===== config.mk =====
export PLATFORM = ihp-sg13g2
export DESIGN_NAME = fetch_stage
export DESIGN_NICKNAME = d
export VERILOG_FILES = /design/src/rtl/fetch_stage_pkg.sv /design/src/rtl/fetch_stage_if_id_reg.sv /design/src/rtl/fetch_stage.sv
export SDC_FILE = /design/constraint.sdc
export NUM_CORES = 1
export LEC_CHECK = 0
export ABC_AREA = 1
export BUFFER_PORTS_ARGS = -buffer_cell sg13g2_buf_2
export CAP_MARGIN = 20
export CORE_MARGIN = 24
export CORE_UTILIZATION = 41
export CTS_CLUSTER_DIAMETER = 80
export DETAILED_ROUTE_END_ITERATION = 12
export PLACE_DENSITY = 0.76
export SLEW_MARGIN = 40
export SYNTH_ARGS = -nofsm -noshare
export SYNTH_HDL_FRONTEND = slang
export SYNTH_SLANG_ARGS = --single-unit

===== constraint.sdc =====
create_clock -name clk -period 2.82 [get_ports clk]
set_clock_uncertainty 0.15 [all_clocks]
set_input_delay 0.282 -clock clk [delete_from_list [all_inputs] [get_ports clk]]
set_output_delay 0.282 -clock clk [all_outputs]
set_load 0.005 [all_outputs]

===== src/rtl/fetch_stage_pkg.sv =====
// Shared definitions for the instruction fetch stage: bubble word, system
// instruction encodings that stop fetch, and the fetch FSM state type.
package fetch_stage_pkg;

  localparam logic [31:0] NOP_INST_DEFAULT = 32'h0000_0013;  // addi x0,x0,0
  localparam logic [31:0] ECALL_INST       = 32'h0000_0073;
  localparam logic [31:0] EBREAK_INST      = 32'h0010_0073;

  typedef enum logic {
    RUN  = 1'b0,
    HALT = 1'b1
  } fetch_state_e;

  function automatic logic is_halt_inst(input logic [31:0] inst);
    return (inst == ECALL_INST) || (inst == EBREAK_INST);
  endfunction

endpackage


===== src/rtl/fetch_stage_if_id_reg.sv =====
// IF/ID pipeline register. Priority inside one cycle: rst > bubble > hold > load;
// a bubble squashes the instruction but keeps the PC pair for later debug visibility.
module if_id_reg
  import fetch_stage_pkg::*;
#(
  parameter logic [31:0] NOP_INST = NOP_INST_DEFAULT
) (
  input  logic        clk,
  input  logic        rst,
  input  logic        load,
  input  logic        bubble,
  input  logic        hold,
  input  logic [31:0] fetch_pc,
  input  logic [31:0] fetch_pc4,
  input  logic [31:0] fetch_inst,
  output logic [31:0] ifid_pc,
  output logic [31:0] ifid_pc4,
  output logic [31:0] ifid_inst,
  output logic        ifid_valid
);

  always_ff @(posedge clk) begin
    if (rst) begin
      ifid_pc    <= '0;
      ifid_pc4   <= '0;
      ifid_inst  <= NOP_INST;
      ifid_valid <= 1'b0;
    end else if (bubble) begin
      ifid_inst  <= NOP_INST;
      ifid_valid <= 1'b0;
    end else if (load && !hold) begin
      ifid_pc    <= fetch_pc;
      ifid_pc4   <= fetch_pc4;
      ifid_inst  <= fetch_inst;
      ifid_valid <= 1'b1;
    end
  end

endmodule


===== src/rtl/fetch_stage.sv =====
// Instruction fetch stage: PC register, next-PC selection, RUN/HALT control
// and issued-instruction counter, feeding the IF/ID register.
module fetch_stage
  import fetch_stage_pkg::*;
#(
  parameter logic [31:0] NOP_INST = NOP_INST_DEFAULT
) (
  input  logic        clk,
  input  logic        rst,
  input  logic        stall,
  input  logic        flush,
  input  logic [31:0] redirect_pc,
  output logic [5:0]  imem_addr,
  input  logic [31:0] imem_data,
  output logic [31:0] pc,
  output logic [31:0] ifid_pc,
  output logic [31:0] ifid_pc4,
  output logic [31:0] ifid_inst,
  output logic        ifid_valid,
  output logic        halted,
  output logic [31:0] fetch_count
);

  fetch_state_e state, next_state;
  logic [31:0]  pc_next, count_next, pc_plus4;
  logic         load, bubble, hold;

  assign pc_plus4  = pc + 32'd4;
  assign imem_addr = pc[7:2];
  assign halted    = (state == HALT);

  // NOTE: every output of this block gets a default first, so no path leaves
  // a signal unassigned and no latch is inferred.
  always_comb begin
    next_state = state;
    pc_next    = pc;
    count_next = fetch_count;
    load       = 1'b0;
    bubble     = 1'b0;
    hold       = 1'b0;
    if (flush) begin
      pc_next    = {redirect_pc[31:2], 2'b00};
      bubble     = 1'b1;
      next_state = RUN;
    end else if (stall) begin
      hold = 1'b1;
    end else if (state == RUN) begin
      load       = 1'b1;
      count_next = fetch_count + 32'd1;
      if (is_halt_inst(imem_data)) begin
        next_state = HALT;  // the system instruction itself still issues
      end else begin
        pc_next = pc_plus4;
      end
    end else begin
      bubble = 1'b1;
    end
  end

  // NOTE: state registers use non-blocking assignments so every flop samples
  // the pre-edge values computed above, independent of statement order.
  always_ff @(posedge clk) begin
    if (rst) begin
      state       <= RUN;
      pc          <= '0;
      fetch_count <= '0;
    end else begin
      state       <= next_state;
      pc          <= pc_next;
      fetch_count <= count_next;
    end
  end

  if_id_reg #(
    .NOP_INST (NOP_INST)
  ) u_if_id_reg (
    .clk        (clk),
    .rst        (rst),
    .load       (load),
    .bubble     (bubble),
    .hold       (hold),
    .fetch_pc   (pc),
    .fetch_pc4  (pc_plus4),
    .fetch_inst (imem_data),
    .ifid_pc    (ifid_pc),
    .ifid_pc4   (ifid_pc4),
    .ifid_inst  (ifid_inst),
    .ifid_valid (ifid_valid)
  );

endmodule


Yosys cells after proc, flatten, opt, wreduce, memory -nomap -nowiden
Cells that the tools add are included.
{"block": "op_classes", "n_eq_ne": 5, "bitwise_logic": 5, "reduce_logical": 9, "n_addsub": 2, "mux": 14}
{"cell": "32-bit two-way mux", "count": 4}
{"cell": "32-bit by 1-bit adder with 32-bit output (second input constant)", "count": 1}
{"cell": "32-bit by 3-bit adder with 32-bit output (second input constant)", "count": 1}
{"cell": "32-bit by 21-bit equality test with 1-bit output (second input constant)", "count": 1}
{"cell": "32-bit by 7-bit equality test with 1-bit output (second input constant)", "count": 1}
{"cell": "1-bit two-way mux", "count": 10}
{"cell": "3-bit AND reduction", "count": 3}
{"cell": "1-bit inverter", "count": 5}
{"cell": "2-bit != test (second input constant)", "count": 2}
{"cell": "2-bit OR reduction", "count": 2}
{"cell": "2-bit by 1-bit != test with 1-bit output (second input constant)", "count": 1}
{"cell": "2-bit AND reduction", "count": 1}
{"cell": "1-bit logical AND", "count": 1}
{"cell": "1-bit logical NOT", "count": 1}
{"cell": "1-bit logical OR", "count": 1}
{"block": "word_totals", "output_inout_bits": 168, "wordCells": 43, "register_bits": 162}

Depth between registers and ports, before layout
Gate-level depths: netlist of the first run.
{"block": "depth", "word_depth": 6, "ltp_mapped": 20, "mapped_depth_nobuf": 19}

Modules after synthesis
Synthesis of the first run repeated with hierarchy kept, for this count alone.
{"block": "unflattened", "cells_unflattened": 991, "area_unflattened_um2": 15327.0}
{"mod": "if_id_reg", "n_inst": 1, "cells_per_inst": 561, "area_per_inst_um2": 8979.5}
{"mod": "fetch_stage", "n_inst": 1, "cells_per_inst": 430, "area_per_inst_um2": 6347.5}

Worst setup path before layout of the first run
OpenSTA, ideal clock, no wires.
{"block": "synth_timing", "path_kind": "reg2reg", "startpoint": "register pc[2]", "endpoint": "register pc[30]", "setup_time_ps": 125, "n_path_buf": 0, "arrival_time_ps": 2111, "path_slack_ps": 434, "path_stages_with_launch": 15, "t_required_ps": 2545, "path_cell_list": "dfrbpq_1 nand2_2 nor3_2 nand4_1 nor3_2 nand4_1 nor3_2 nand4_1 nor3_2 nand4_1 nor3_2 nand3_1 nand2_2 nand2_2 a21oi_2"}
{"block": "synth_between", "elab_chain_cells": 5}
{"element": "from (decl)", "line": "fetch_stage.sv:15", "text": "output logic [31:0] pc,"}
{"element": "from (signal assigned)", "line": "fetch_stage.sv:69", "text": "pc <= pc_next;"}
{"element": "32-bit by 3-bit adder with 32-bit output", "line": "fetch_stage.sv:28", "text": "assign pc_plus4 = pc + 32'd4;"}
{"element": "32-bit two-way mux", "line": "fetch_stage.sv:50", "text": "if (is_halt_inst(imem_data)) begin"}
{"element": "32-bit two-way mux", "line": "fetch_stage.sv:47", "text": "end else if (state == RUN) begin"}
{"element": "32-bit two-way mux", "line": "fetch_stage.sv:45", "text": "end else if (stall) begin"}
{"element": "32-bit two-way mux", "line": "fetch_stage.sv:41", "text": "if (flush) begin"}
No other way between the ends. The select of a mux whose other input is x is not followed.
A chain may end at the register's enable or synchronous reset.

Worst setup path in the final report of the first run
{"block": "layout_timing", "startpoint": "register pc[3]", "endpoint": "register pc[30]"}
The elaborated chain is that of the path after synthesis.

==> reports/qor.txt, run 1 <==
final WL: 34400 um
Power, Total: 5.94 mW
top-area cell type share of the netlist area: 57.6%
CP peak stage delay: 0.23 ns
final setup vio count: 0
most used cell, CP: nor3_2
Hold/Removal Path Class: input pin to flip-flop
core area: 0.0312 mm^2
total grt overflow: 0
Max FO, Critical Path: 6
top-count cell post-synth: dfrbpq_1
# H-tree levels: 5
Arrival @ worst endpoint: 2.78 ns
Reg area: 0.00764 mm^2
synthesis-stage register bit count: 156
top cells by count, synth: 156 x dfrbpq_1, 126 x a21oi_1, 120 x inv_1
max-fanout violation count: 1
cts bufs inserted: 49
Hold Crit Depth: 3
largest net degree at the start of global routing: 17
CTS root buf: buf_8
final critical-path share of the clock period: 95.2%
r2r startpoint: pc[3]$_SDFFE_PP0P_
gpl congestion: 0.599
antenna cells: 0
peak supply drop: 5.76 mV
crit-path cells: nand2_2, nor3_2, nand4_1, buf_2, nor3_2, nand4_1, buf_2, nor3_2, nand4_1, buf_2, nor3_2, nand4_1, nor3_2, nand3_1, nand2_2, nand2_2, a21oi_2
Die ar.: 0.0519 mm^2
syn avg cell area: 15.9 um^2
Synth cell types: 25
Hold WS: 0.0202 ns
Initial Util: 42.5%
area delta synth->final: 44.2%
port bufs: 227
flop-to-flop setup slack: 0.13 ns
Starting DRT DRC Count: 347
Final HPWL DP: 26400 um
CTS tree: done
DRC: 0
synthesized area: 0.0133 mm^2
Hold Crit Endpoint: pc[28]$_SDFFE_PP0P_
vias in the first global route: 7195
Fmax: 0.372 GHz
clock buffer depth: 3
post-layout util: 61.3%
wire length per cell: 25.4 um
worst path bufs/invs: 3
status: finished with violations
Worst R2R End: pc[30]$_SDFFE_PP0P_
FILL cells: 1569
clock-pin slew on the worst setup and hold paths: 0.03 ns
Final Hold Fails: 0
power density over the cells: 311 mW/mm^2
global-route wire length before repair: 51300 um
initial antenna violation count: 0
via count: 7067
Crit path max-delay family: simple AND/OR/NAND/NOR gates
sequential share of the synthesized area: 57.6%
Synth Flop Type: dfrbpq_1
Die W: 228 um
Setup WS pre-CTS: 0.0204 ns
setup_tns: 0 ns
Clk Latency, worst-skew pair: 0.37 ns
GRT Total Usage: 8.69%
Syn Inst Count: 835
Slowest-stage cell, CP: nand4_1
I/O pins: 236
CTS Sinks: 156
Slew headroom: 84.3%
WS Path Type: flip-flop to flip-flop
Initial DRT Pass Iterations: 5
synth top area cells: dfrbpq_1 58%, a21oi_1 8.6%, o21ai_1 6.2%
LEAKAGE: 898 nW
CP Capture Type: flip-flop
Max Cap Viol: 0
Reg2Reg Depth: 17
Tightest Pin Transition: 0.393 ns
RSZ-0062 raised after global routing: yes
Multi-input gate area: 0.00453 mm^2
Die Y: 228 um
Post-DRT Antenna Nets: 0
fraction of layout cells with a size suffix above 1: 22.0%
failing checks: fanout limit
Syn. warnings: 1
drt via density: 5.22
HP Start: redirect_pc[28]
Startpoint Class: flip-flop
setup slack after layout: 0.135 ns
min Tclk post-route: 2.69 ns
number of max-slew violations in the final report: 0
required time of the critical path: 2.92 ns
cell taking the most area after synthesis: dfrbpq_1
Tapcell Cnt: 0
Core Rows: 46
nets@finish: 1420
-- layout make-up --
cell class | count | area share, %
Multi-Input combinational cell | 497 | 23.7
Clock inverter | 4 | 0.114
Tie cell | 162 | 6.15
Clock buffer | 49 | 7.87
Sequential cell | 156 | 40.0
Timing Repair Buffer | 366 | 18.8
Inverter | 120 | 3.42
-- sequential cells by signal (all words and copies together) (netlist names) --
signal and flops:
fetch_count 32, halted 1, u_if_id_reg.ifid_pc4 30, u_if_id_reg.ifid_inst 32, pc 30, u_if_id_reg.ifid_valid 1
u_if_id_reg.ifid_pc 30
-- power breakdown --
group	internal, mW	switching (mW)	total, mW
Sequential	3.10	0.0442	3.15
Combinational	0.169	0.209	0.378
Clock	1.68	0.734	2.42
-- worst min-delay path, cell delays in order --
cell and delay [ns]:
buf_2 0.06, a22oi_1 0.08, a21oi_1 0.07
-- cells in the final DEF (no fill, tap or decap), types with 14 or more instances in the layout --
cell / Yosys / routed
buf_2: 2 / 234
tiehi: 1 / 156
dfrbpq_1: 156 / 155
a21oi_1: 126 / 126
inv_1: 120 / 124
o21ai_1: 90 / 90
buf_1: 58 / 76
nand2_1: 69 / 69
nor2_1: 63 / 63
dlygate4sd3_1: 0 / 56
nor3_1: 44 / 41
buf_8: 0 / 33
a22oi_1: 28 / 28
xnor2_1: 16 / 16
buf_16: 0 / 16
nand4_1: 14 / 14
-- through the flow --
| step | area [um^2] | std cells |
|---|---|---|
| 5_1_grt | 19100 | 1354 |
| 6_report | 19100 | 1354 |
| 2_1_floorplan | 14400 | 995 |
| 4_1_cts | 19000 | 1342 |
| 3_5_place_dp | 16600 | 1235 |
| 3_3_place_gp | 16600 | 1235 |
-- cells by family (layout without fill, tap and decap cells) --
logic type	after synthesis	after routing	share of synthesized area [%]
buf+inv	180	539	8.24
flops	156	156	57.6
compound gates	246	246	17.3
xor+xnor	17	17	1.86
other cells	2	162	0.109
simple gates	234	234	14.9
-- per-layer routing --
metal	vias up	routed length, um	global-route usage, %
Metal1	3761	-	-
Metal2	3179	18000	21.0
Metal3	127	15700	14.3
Metal4	0	756	0.153
Metal5	-	0	0
-- worst max-delay path by stage --
stage                                   from             endpoint  slack, ns  cells after the start
final                     pc[3]$_SDFFE_PP0P_  pc[30]$_SDFFE_PP0P_       0.13                     17
after global routing      pc[5]$_SDFFE_PP0P_  pc[31]$_SDFFE_PP0P_      -0.06                     17
after CTS                 pc[3]$_SDFFE_PP0P_  pc[30]$_SDFFE_PP0P_      0.009                     14
after detailed placement  pc[3]$_SDFFE_PP0P_  pc[30]$_SDFFE_PP0P_       0.02                     14
after global placement    pc[3]$_SDFFE_PP0P_  pc[30]$_SDFFE_PP0P_       0.08                     14
after floorplan           pc[2]$_SDFFE_PP0P_  pc[30]$_SDFFE_PP0P_       0.43                     14
-- repair_timing --
| action | 4_1_cts | 5_1_grt |
|---|---|---|
| hold endpoints to repair | 53 | 2 |
| endpoints found under the setup margin | 0 | 18 |
| gates resized for setup | 0 | 4 |
| setup buffers | 0 | 10 |
| hold buffers | 54 | 2 |
No activity file was read; power rests on OpenSTA's default activity.
==> run 2: changes to the inputs <==
SETUP_SLACK_MARGIN = 0.5   (was unset)
clock period = 3.1 ns   (was 2.82 ns; I/O delays follow)
==> reports/qor.txt, run 2 (synthesis gave the netlist of run 1 again) <==
Clk Latency, worst-skew pair: 0.37 ns (about the same)
largest registers: fetch_count (32), u_if_id_reg.ifid_inst (32)
DRC: 0 (unchanged)
Slowest-stage cell, CP: nor3_2
CTS tree: done
Tightest Pin Transition: 0.445 ns (+0.0518 ns)
final instance area: 0.0188 mm^2 (-1.7%)
CP peak stage delay: 0.23 ns (about the same)
Core Rows: 46 (unchanged)
CP Capture Type: flip-flop
nets@finish: 1397 (-1.6%)
worst path bufs/invs: 2 (-1)
Hold/Removal Path Class: input pin to flip-flop
Max Cap Viol: 0 (unchanged)
Setup WS pre-CTS: 0.268 ns (+0.248 ns)
Tapcell Cnt: 0 (unchanged)
peak supply drop: 3.73 mV (-35%)
max-fanout violation count: 1 (unchanged)
global-route wire length before repair: 51700 um (+0.70%)
most used cell, CP: nor3_2
CTS Sinks: 156 (unchanged)
Metal3 wire length: 15600 um (-0.59%)
crit path from: pc[3]$_SDFFE_PP0P_
LEAKAGE: 900 nW (+0.31%)
Crit path max-delay family: simple AND/OR/NAND/NOR gates
Fmax: 0.393 GHz (+5.5%)
core area: 0.0312 mm^2 (unchanged)
gpl congestion: 0.601 (+0.18%)
Power, Total: 5.40 mW (-9.2%)
Starting DRT DRC Count: 286 (-18%)
required time of the critical path: 3.19 ns (+0.27 ns)
Post-DRT Antenna Nets: 0 (unchanged)
Max FO, Critical Path: 5 (-1)
initial antenna violation count: 0 (unchanged)
HP Start: redirect_pc[16]
setup_tns: 0 ns (unchanged)
number of max-slew violations in the final report: 0 (unchanged)
min Tclk post-route: 2.55 ns (-0.139 ns)
port bufs: 227 (unchanged)
Final Hold Fails: 0 (unchanged)
cts bufs inserted: 49 (unchanged)
Die ar.: 0.0519 mm^2 (unchanged)
clock buffer depth: 3 (unchanged)
Hold Crit Depth: 3 (unchanged)
Initial Util: 42.5% (unchanged)
Startpoint Class: flip-flop
GRT Total Usage: 8.79% (+0.10 points)
Reg2Reg Depth: 16 (-1)
failing checks: fanout limit
commonest non-fill, non-tap cells in the layout: 230 x buf_2, 156 x tiehi, 152 x dfrbpq_1, 125 x a21oi_1, 124 x inv_1
# H-tree levels: 5 (unchanged)
power density over the cells: 287 mW/mm^2 (-7.6%)
final WL: 34500 um (+0.33%)
RSZ-0062 raised after global routing: yes
vias in the first global route: 7186 (-0.13%)
r2r startpoint: pc[3]$_SDFFE_PP0P_
status: finished with violations
via count: 7032 (-0.50%)
Final HPWL DP: 26300 um (-0.22%)
total grt overflow: 0 (unchanged)
I/O pins: 236 (unchanged)
WS Path Type: flip-flop to flip-flop
final critical-path share of the clock period: 82.1% (-13 points)
area delta synth->final: 41.7%
largest net degree at the start of global routing: 17 (unchanged)
Metal2 WL: 18000 um (about the same)
Levels on crit path: 16 (-1)
Die W: 228 um (unchanged)
wire length per cell: 25.9 um (+2.1%)
drt via density: 5.28 (+1.2%)
clock-pin slew on the worst setup and hold paths: 0.03 ns (about the same)
Metal4 routed WL: 979 um (+29%)
Slew headroom: 82.3% (-2.1 points)
final setup vio count: 0 (unchanged)
CTS root buf: buf_8
Initial DRT Pass Iterations: 5 (unchanged)
Die Y: 228 um (unchanged)
commonest non-fill, non-tap cell in the layout: buf_2
antenna cells: 0 (unchanged)
dpl cell area: 0.0165 mm^2 (-0.30%)
Arrival @ worst endpoint: 2.64 ns (-0.14 ns)
setup slack after layout: 0.554 ns (+0.419 ns)
fraction of layout cells with a size suffix above 1: 23.2% (+1.2 points)
crit-path cells: nand2_2, nor3_2, nand4_1, nor3_2, nand4_1, buf_2, nor3_2, nand4_1, buf_2, nor3_2, nand4_1, nor3_2, nand2_1, nand2_2, nand3_1, a21oi_1
==> run 2: changes by cell type in the layout (fill, tap and decap cells not counted), moves of 3 or more <==
| cell | previous run | this run |
|---|---|---|
| nor2_1 | 63 | 59 |
| dfrbpq_2 | 1 | 4 |
| dfrbpq_1 | 155 | 152 |
| buf_1 | 76 | 80 |
| nand2_1 | 69 | 66 |
| dlygate4sd3_1 | 56 | 33 |
| nor2_2 | 0 | 4 |
| nand2_2 | 4 | 7 |
| buf_2 | 234 | 230 |
==> run 2: final timing paths <==
path                                          to  slack (ns)
max reg2reg                  pc[31]$_SDFFE_PP0P_        0.55
max                          pc[31]$_SDFFE_PP0P_        0.55
min                          pc[16]$_SDFFE_PP0P_        0.03
min reg2reg  u_if_id_reg.ifid_valid$_SDFFE_PP0P_        0.14
==> run 2: worst reg2reg max path, stage delays in order, from the launching register on <==
cell	delay (ns)
dfrbpq_2	0.19
nand2_2	0.08
nor3_2	0.16
nand4_1	0.21
nor3_2	0.15
nand4_1	0.11
buf_2	0.11
nor3_2	0.13
nand4_1	0.11
buf_2	0.11
nor3_2	0.14
nand4_1	0.22
nor3_2	0.23
nand2_1	0.10
nand2_2	0.05
nand3_1	0.08
a21oi_1	0.09
==> run 2: area by class of cell <==
cell class	instances	area (um^2)
Clock buffer	49	1500
Clock inverter	4	21.8
Fill cell	1640	12400
Inverter	120	653
Multi-Input combinational cell	497	4580
Sequential cell	156	7650
Tie cell	162	1180
Timing Repair Buffer	343	3210
==> run 2: where the power goes <==
part           internal (mW)  switching (mW)
combinational          0.138           0.189
sequential              2.82          0.0396
clock                   1.53           0.675
==> run 2: layer usage <==
metal	vias to the layer above	part of all wire [%]	GRT usage, %
Metal4	0	2.8	0.356
Metal3	155	45	14.3
Metal5	-	0	0
Metal2	3148	52	21.3
Metal1	3729	-	-
==> run 2: repair_timing <==
action / in CTS / in global routing
pin swaps: 1 / 14
resized for setup: 0 / 19
endpoints found under the setup margin: 15 / 30
endpoints found under the hold margin: 34 / 0
hold buffers: 33 / 0
setup buffers: 4 / 12
==> run 2: through the flow <==
stage / std cells / utilization, % / hold WS (ns)
global route: 1331 / 60.2 / 0.0142
global placement: 1229 / 53.0 / 0.127
finish: 1331 / 60.2 / 0.0265
CTS: 1319 / 59.7 / 0.00334
detailed placement: 1229 / 53.0 / 0.135
floorplan: 995 / - / 0.123
==> run 3: changes to the inputs <==
ABC_AREA = 0   (was 1)
PLACE_DENSITY = 0.78   (was 0.76)
clock period = 2.3 ns   (was 3.1 ns; I/O delays follow)
==> reports/qor.txt, run 3 <==
Post-DRT Antenna Nets: 0 (unchanged)
flop-to-flop setup slack: 0.61 ns (+0.06 ns)
wire length per cell: 28.3 um (+9.1%)
Core Rows: 48 (+4.3%)
Final Hold Fails: 0 (unchanged)
total grt overflow: 0 (unchanged)
crit path from: imem_data[7]
Die Y: 233 um (+2.3%)
global-route wire length before repair: 57700 um (+12%)
Non-Filler Instances: 1380 (+3.7%)
commonest non-fill, non-tap cells in the layout: 242 x buf_2, 156 x tiehi, 154 x dfrbpq_1, 151 x nand2_1, 105 x a21oi_1
CP Capture Type: flip-flop
cell taking the most area after synthesis: dfrbpq_1
clock buffer depth: 3 (unchanged)
largest registers: fetch_count (32), u_if_id_reg.ifid_inst (32)
synthesized area: 0.0141 mm^2 (+6.0%)
Fmax: 0.586 GHz
largest net degree at the start of global routing: 17 (unchanged)
Arrival @ worst endpoint: 1.80 ns (-0.84 ns)
number of max-slew violations in the final report: 0 (unchanged)
Tapcell Cnt: 0 (unchanged)
Startpoint Class: input pin
area delta synth->final: 42.4%
syn avg cell area: 16.4 um^2 (+3.5%)
final setup vio count: 0 (unchanged)
CTS tree: done
synthesis-stage register bit count: 156 (unchanged)
post-layout util: 59.7% (-0.54 points)
r2r startpoint: pc[15]$_SDFFE_PP0P_
Initial Util: 41.9% (-0.57 points)
Final HPWL DP: 28800 um (+9.4%)
final critical-path share of the clock period: 74.3%
Tightest Pin Transition: 0.580 ns (+0.136 ns)
Reg2Reg Depth: 8 (-8)
Slew headroom: 76.9% (-5.4 points)
max-fanout violation count: 1 (unchanged)
Syn. warnings: 1 (unchanged)
core area: 0.0335 mm^2 (+7.4%)
synth top area cells: dfrbpq_1 54%, nand2_1 7.9%, a21oi_1 6.8%
CTS root buf: buf_8
min Tclk post-route: 1.71 ns
status: finished with violations
nets@finish: 1446 (+3.5%)
DRC: 0 (unchanged)
top-area cell type share of the netlist area: 54.4% (-3.3 points)
fraction of layout cells with a size suffix above 1: 22.4% (-0.82 points)
Clk Latency, worst-skew pair: 0.37 ns (about the same)
failing checks: fanout limit
power density over the cells: 363 mW/mm^2 (+26%)
initial antenna violation count: 0 (unchanged)
end of the critical path: pc[24]$_SDFFE_PP0P_
top-count cell post-synth: dfrbpq_1
Die W: 233 um (+2.3%)
gpl congestion: 0.590 (-1.7%)
drt via density: 5.49 (+3.9%)
via count: 7575 (+7.7%)
Initial DRT Pass Iterations: 5 (unchanged)
Max FO, Critical Path: 8 (+3)
CTS Sinks: 156 (unchanged)
commonest non-fill, non-tap cell in the layout: buf_2
antenna cells: 0 (unchanged)
Hold/Removal Path Class: input pin to flip-flop
GRT Total Usage: 9.37% (+0.57 points)
WS Path Type: input pin to flip-flop
Die ar.: 0.0544 mm^2 (+4.7%)
Synth cell types: 33 (+32%)
Hold Crit Depth: 4 (+1)
I/O pins: 236 (unchanged)
peak supply drop: 5.39 mV (+45%)
port bufs: 227 (unchanged)
LEAKAGE: 983 nW (+9.1%)
Starting DRT DRC Count: 517 (+81%)
top cells by count, synth: 156 x dfrbpq_1, 152 x nand2_1, 105 x a21oi_1
required time of the critical path: 2.39 ns (-0.80 ns)
Max Cap Viol: 0 (unchanged)
Synth Flop Type: dfrbpq_1
clock-pin slew on the worst setup and hold paths: 0.03 ns (about the same)
Syn Inst Count: 855 (+2.4%)
sequential share of the synthesized area: 54.4% (-3.3 points)
placed cells: 1243 (+1.1%)
setup_tns: 0 ns (unchanged)
Worst R2R End: pc[31]$_SDFFE_PP0P_
vias in the first global route: 7567 (+5.3%)
# H-tree levels: 5 (unchanged)
cts bufs inserted: 49 (unchanged)
final WL: 39000 um (+13%)
RSZ-0062 raised after global routing: yes
## run 3: area by class of cell
cell class                      count  area, um^2
Multi-Input combinational cell    602        5690
Fill cell                        1736       13500
Tie cell                          162        1180
Clock buffer                       49        1500
Timing Repair Buffer              394        3900
Sequential cell                   156        7650
Inverter                           13        70.8
Clock inverter                      4        21.8
## run 3: cells by family after synthesis
family	after synthesis	share of synthesized area [%]
simple gates	368	22.2
compound gates	162	10.7
flops	156	54.4
buf+inv	95	5.09
xor+xnor	69	7.13
mux	3	0.387
other cells	2	0.103
## run 3: power breakdown
group,switching (mW),internal (mW)
clock network,0.916,2.06
registers,0.0560,3.77
logic,0.245,0.212
total,1.22,6.05
## run 3: metal layers
| layer | routed length (um) | share of wire [%] | vias up | track usage (%) |
|---|---|---|---|---|
| Metal5 | 56 | 0.14 | - | 0 |
| Metal2 | 21100 | 54 | 3457 | 24.3 |
| Metal3 | 16300 | 42 | 247 | 14.0 |
| Metal4 | 1540 | 3.9 | 7 | 0.352 |
| Metal1 | - | - | 3864 | - |
## run 3: worst min path at each step
stage / start / endpoint / slack (ns)
final: flush / u_if_id_reg.ifid_pc4[9]$_SDFFE_PP0P_ / 0.10
after detailed placement: u_if_id_reg.ifid_valid$_SDFFE_PP0P_ / u_if_id_reg.ifid_valid$_SDFFE_PP0P_ / 0.14
after floorplan: u_if_id_reg.ifid_valid$_SDFFE_PP0P_ / u_if_id_reg.ifid_valid$_SDFFE_PP0P_ / 0.13
after global placement: u_if_id_reg.ifid_valid$_SDFFE_PP0P_ / u_if_id_reg.ifid_valid$_SDFFE_PP0P_ / 0.13
after global routing: flush / u_if_id_reg.ifid_pc4[9]$_SDFFE_PP0P_ / 0.1
after CTS: flush / fetch_count[5]$_SDFFE_PP0P_ / 0.07
## run 3: worst max-delay path, stage by stage
cell	delay, ns
dlygate4sd3_1	0.36
buf_2	0.09
nor4_1	0.15
nand2_1	0.11
nor4_1	0.18
buf_2	0.15
buf_2	0.15
buf_1	0.12
nor3_1	0.06
xnor2_1	0.10
a21oi_1	0.08
## run 3: what timing repair did
item	in CTS	in global routing
endpoints found under the hold margin	66	0
setup endpoints to repair	25	52
setup buffers	6	14
gates resized for setup	1	9
hold buffers	64	0
pin swaps	5	8
## run 3: through the flow
step / area (um^2) / hold slack, ns / setup WS [ns] / total power, mW
6_report: 20000 / 0.100 / 0.592 / 7.27
5_1_grt: 20000 / 0.0967 / 0.490 / 7.49
4_1_cts: 19900 / 0.0748 / 0.514 / 7.29
3_5_place_dp: 17200 / 0.138 / 0.318 / 4.22
3_3_place_gp: 17200 / 0.129 / 0.354 / 4.22
2_1_floorplan: 15200 / 0.128 / 0.794 / 4.03
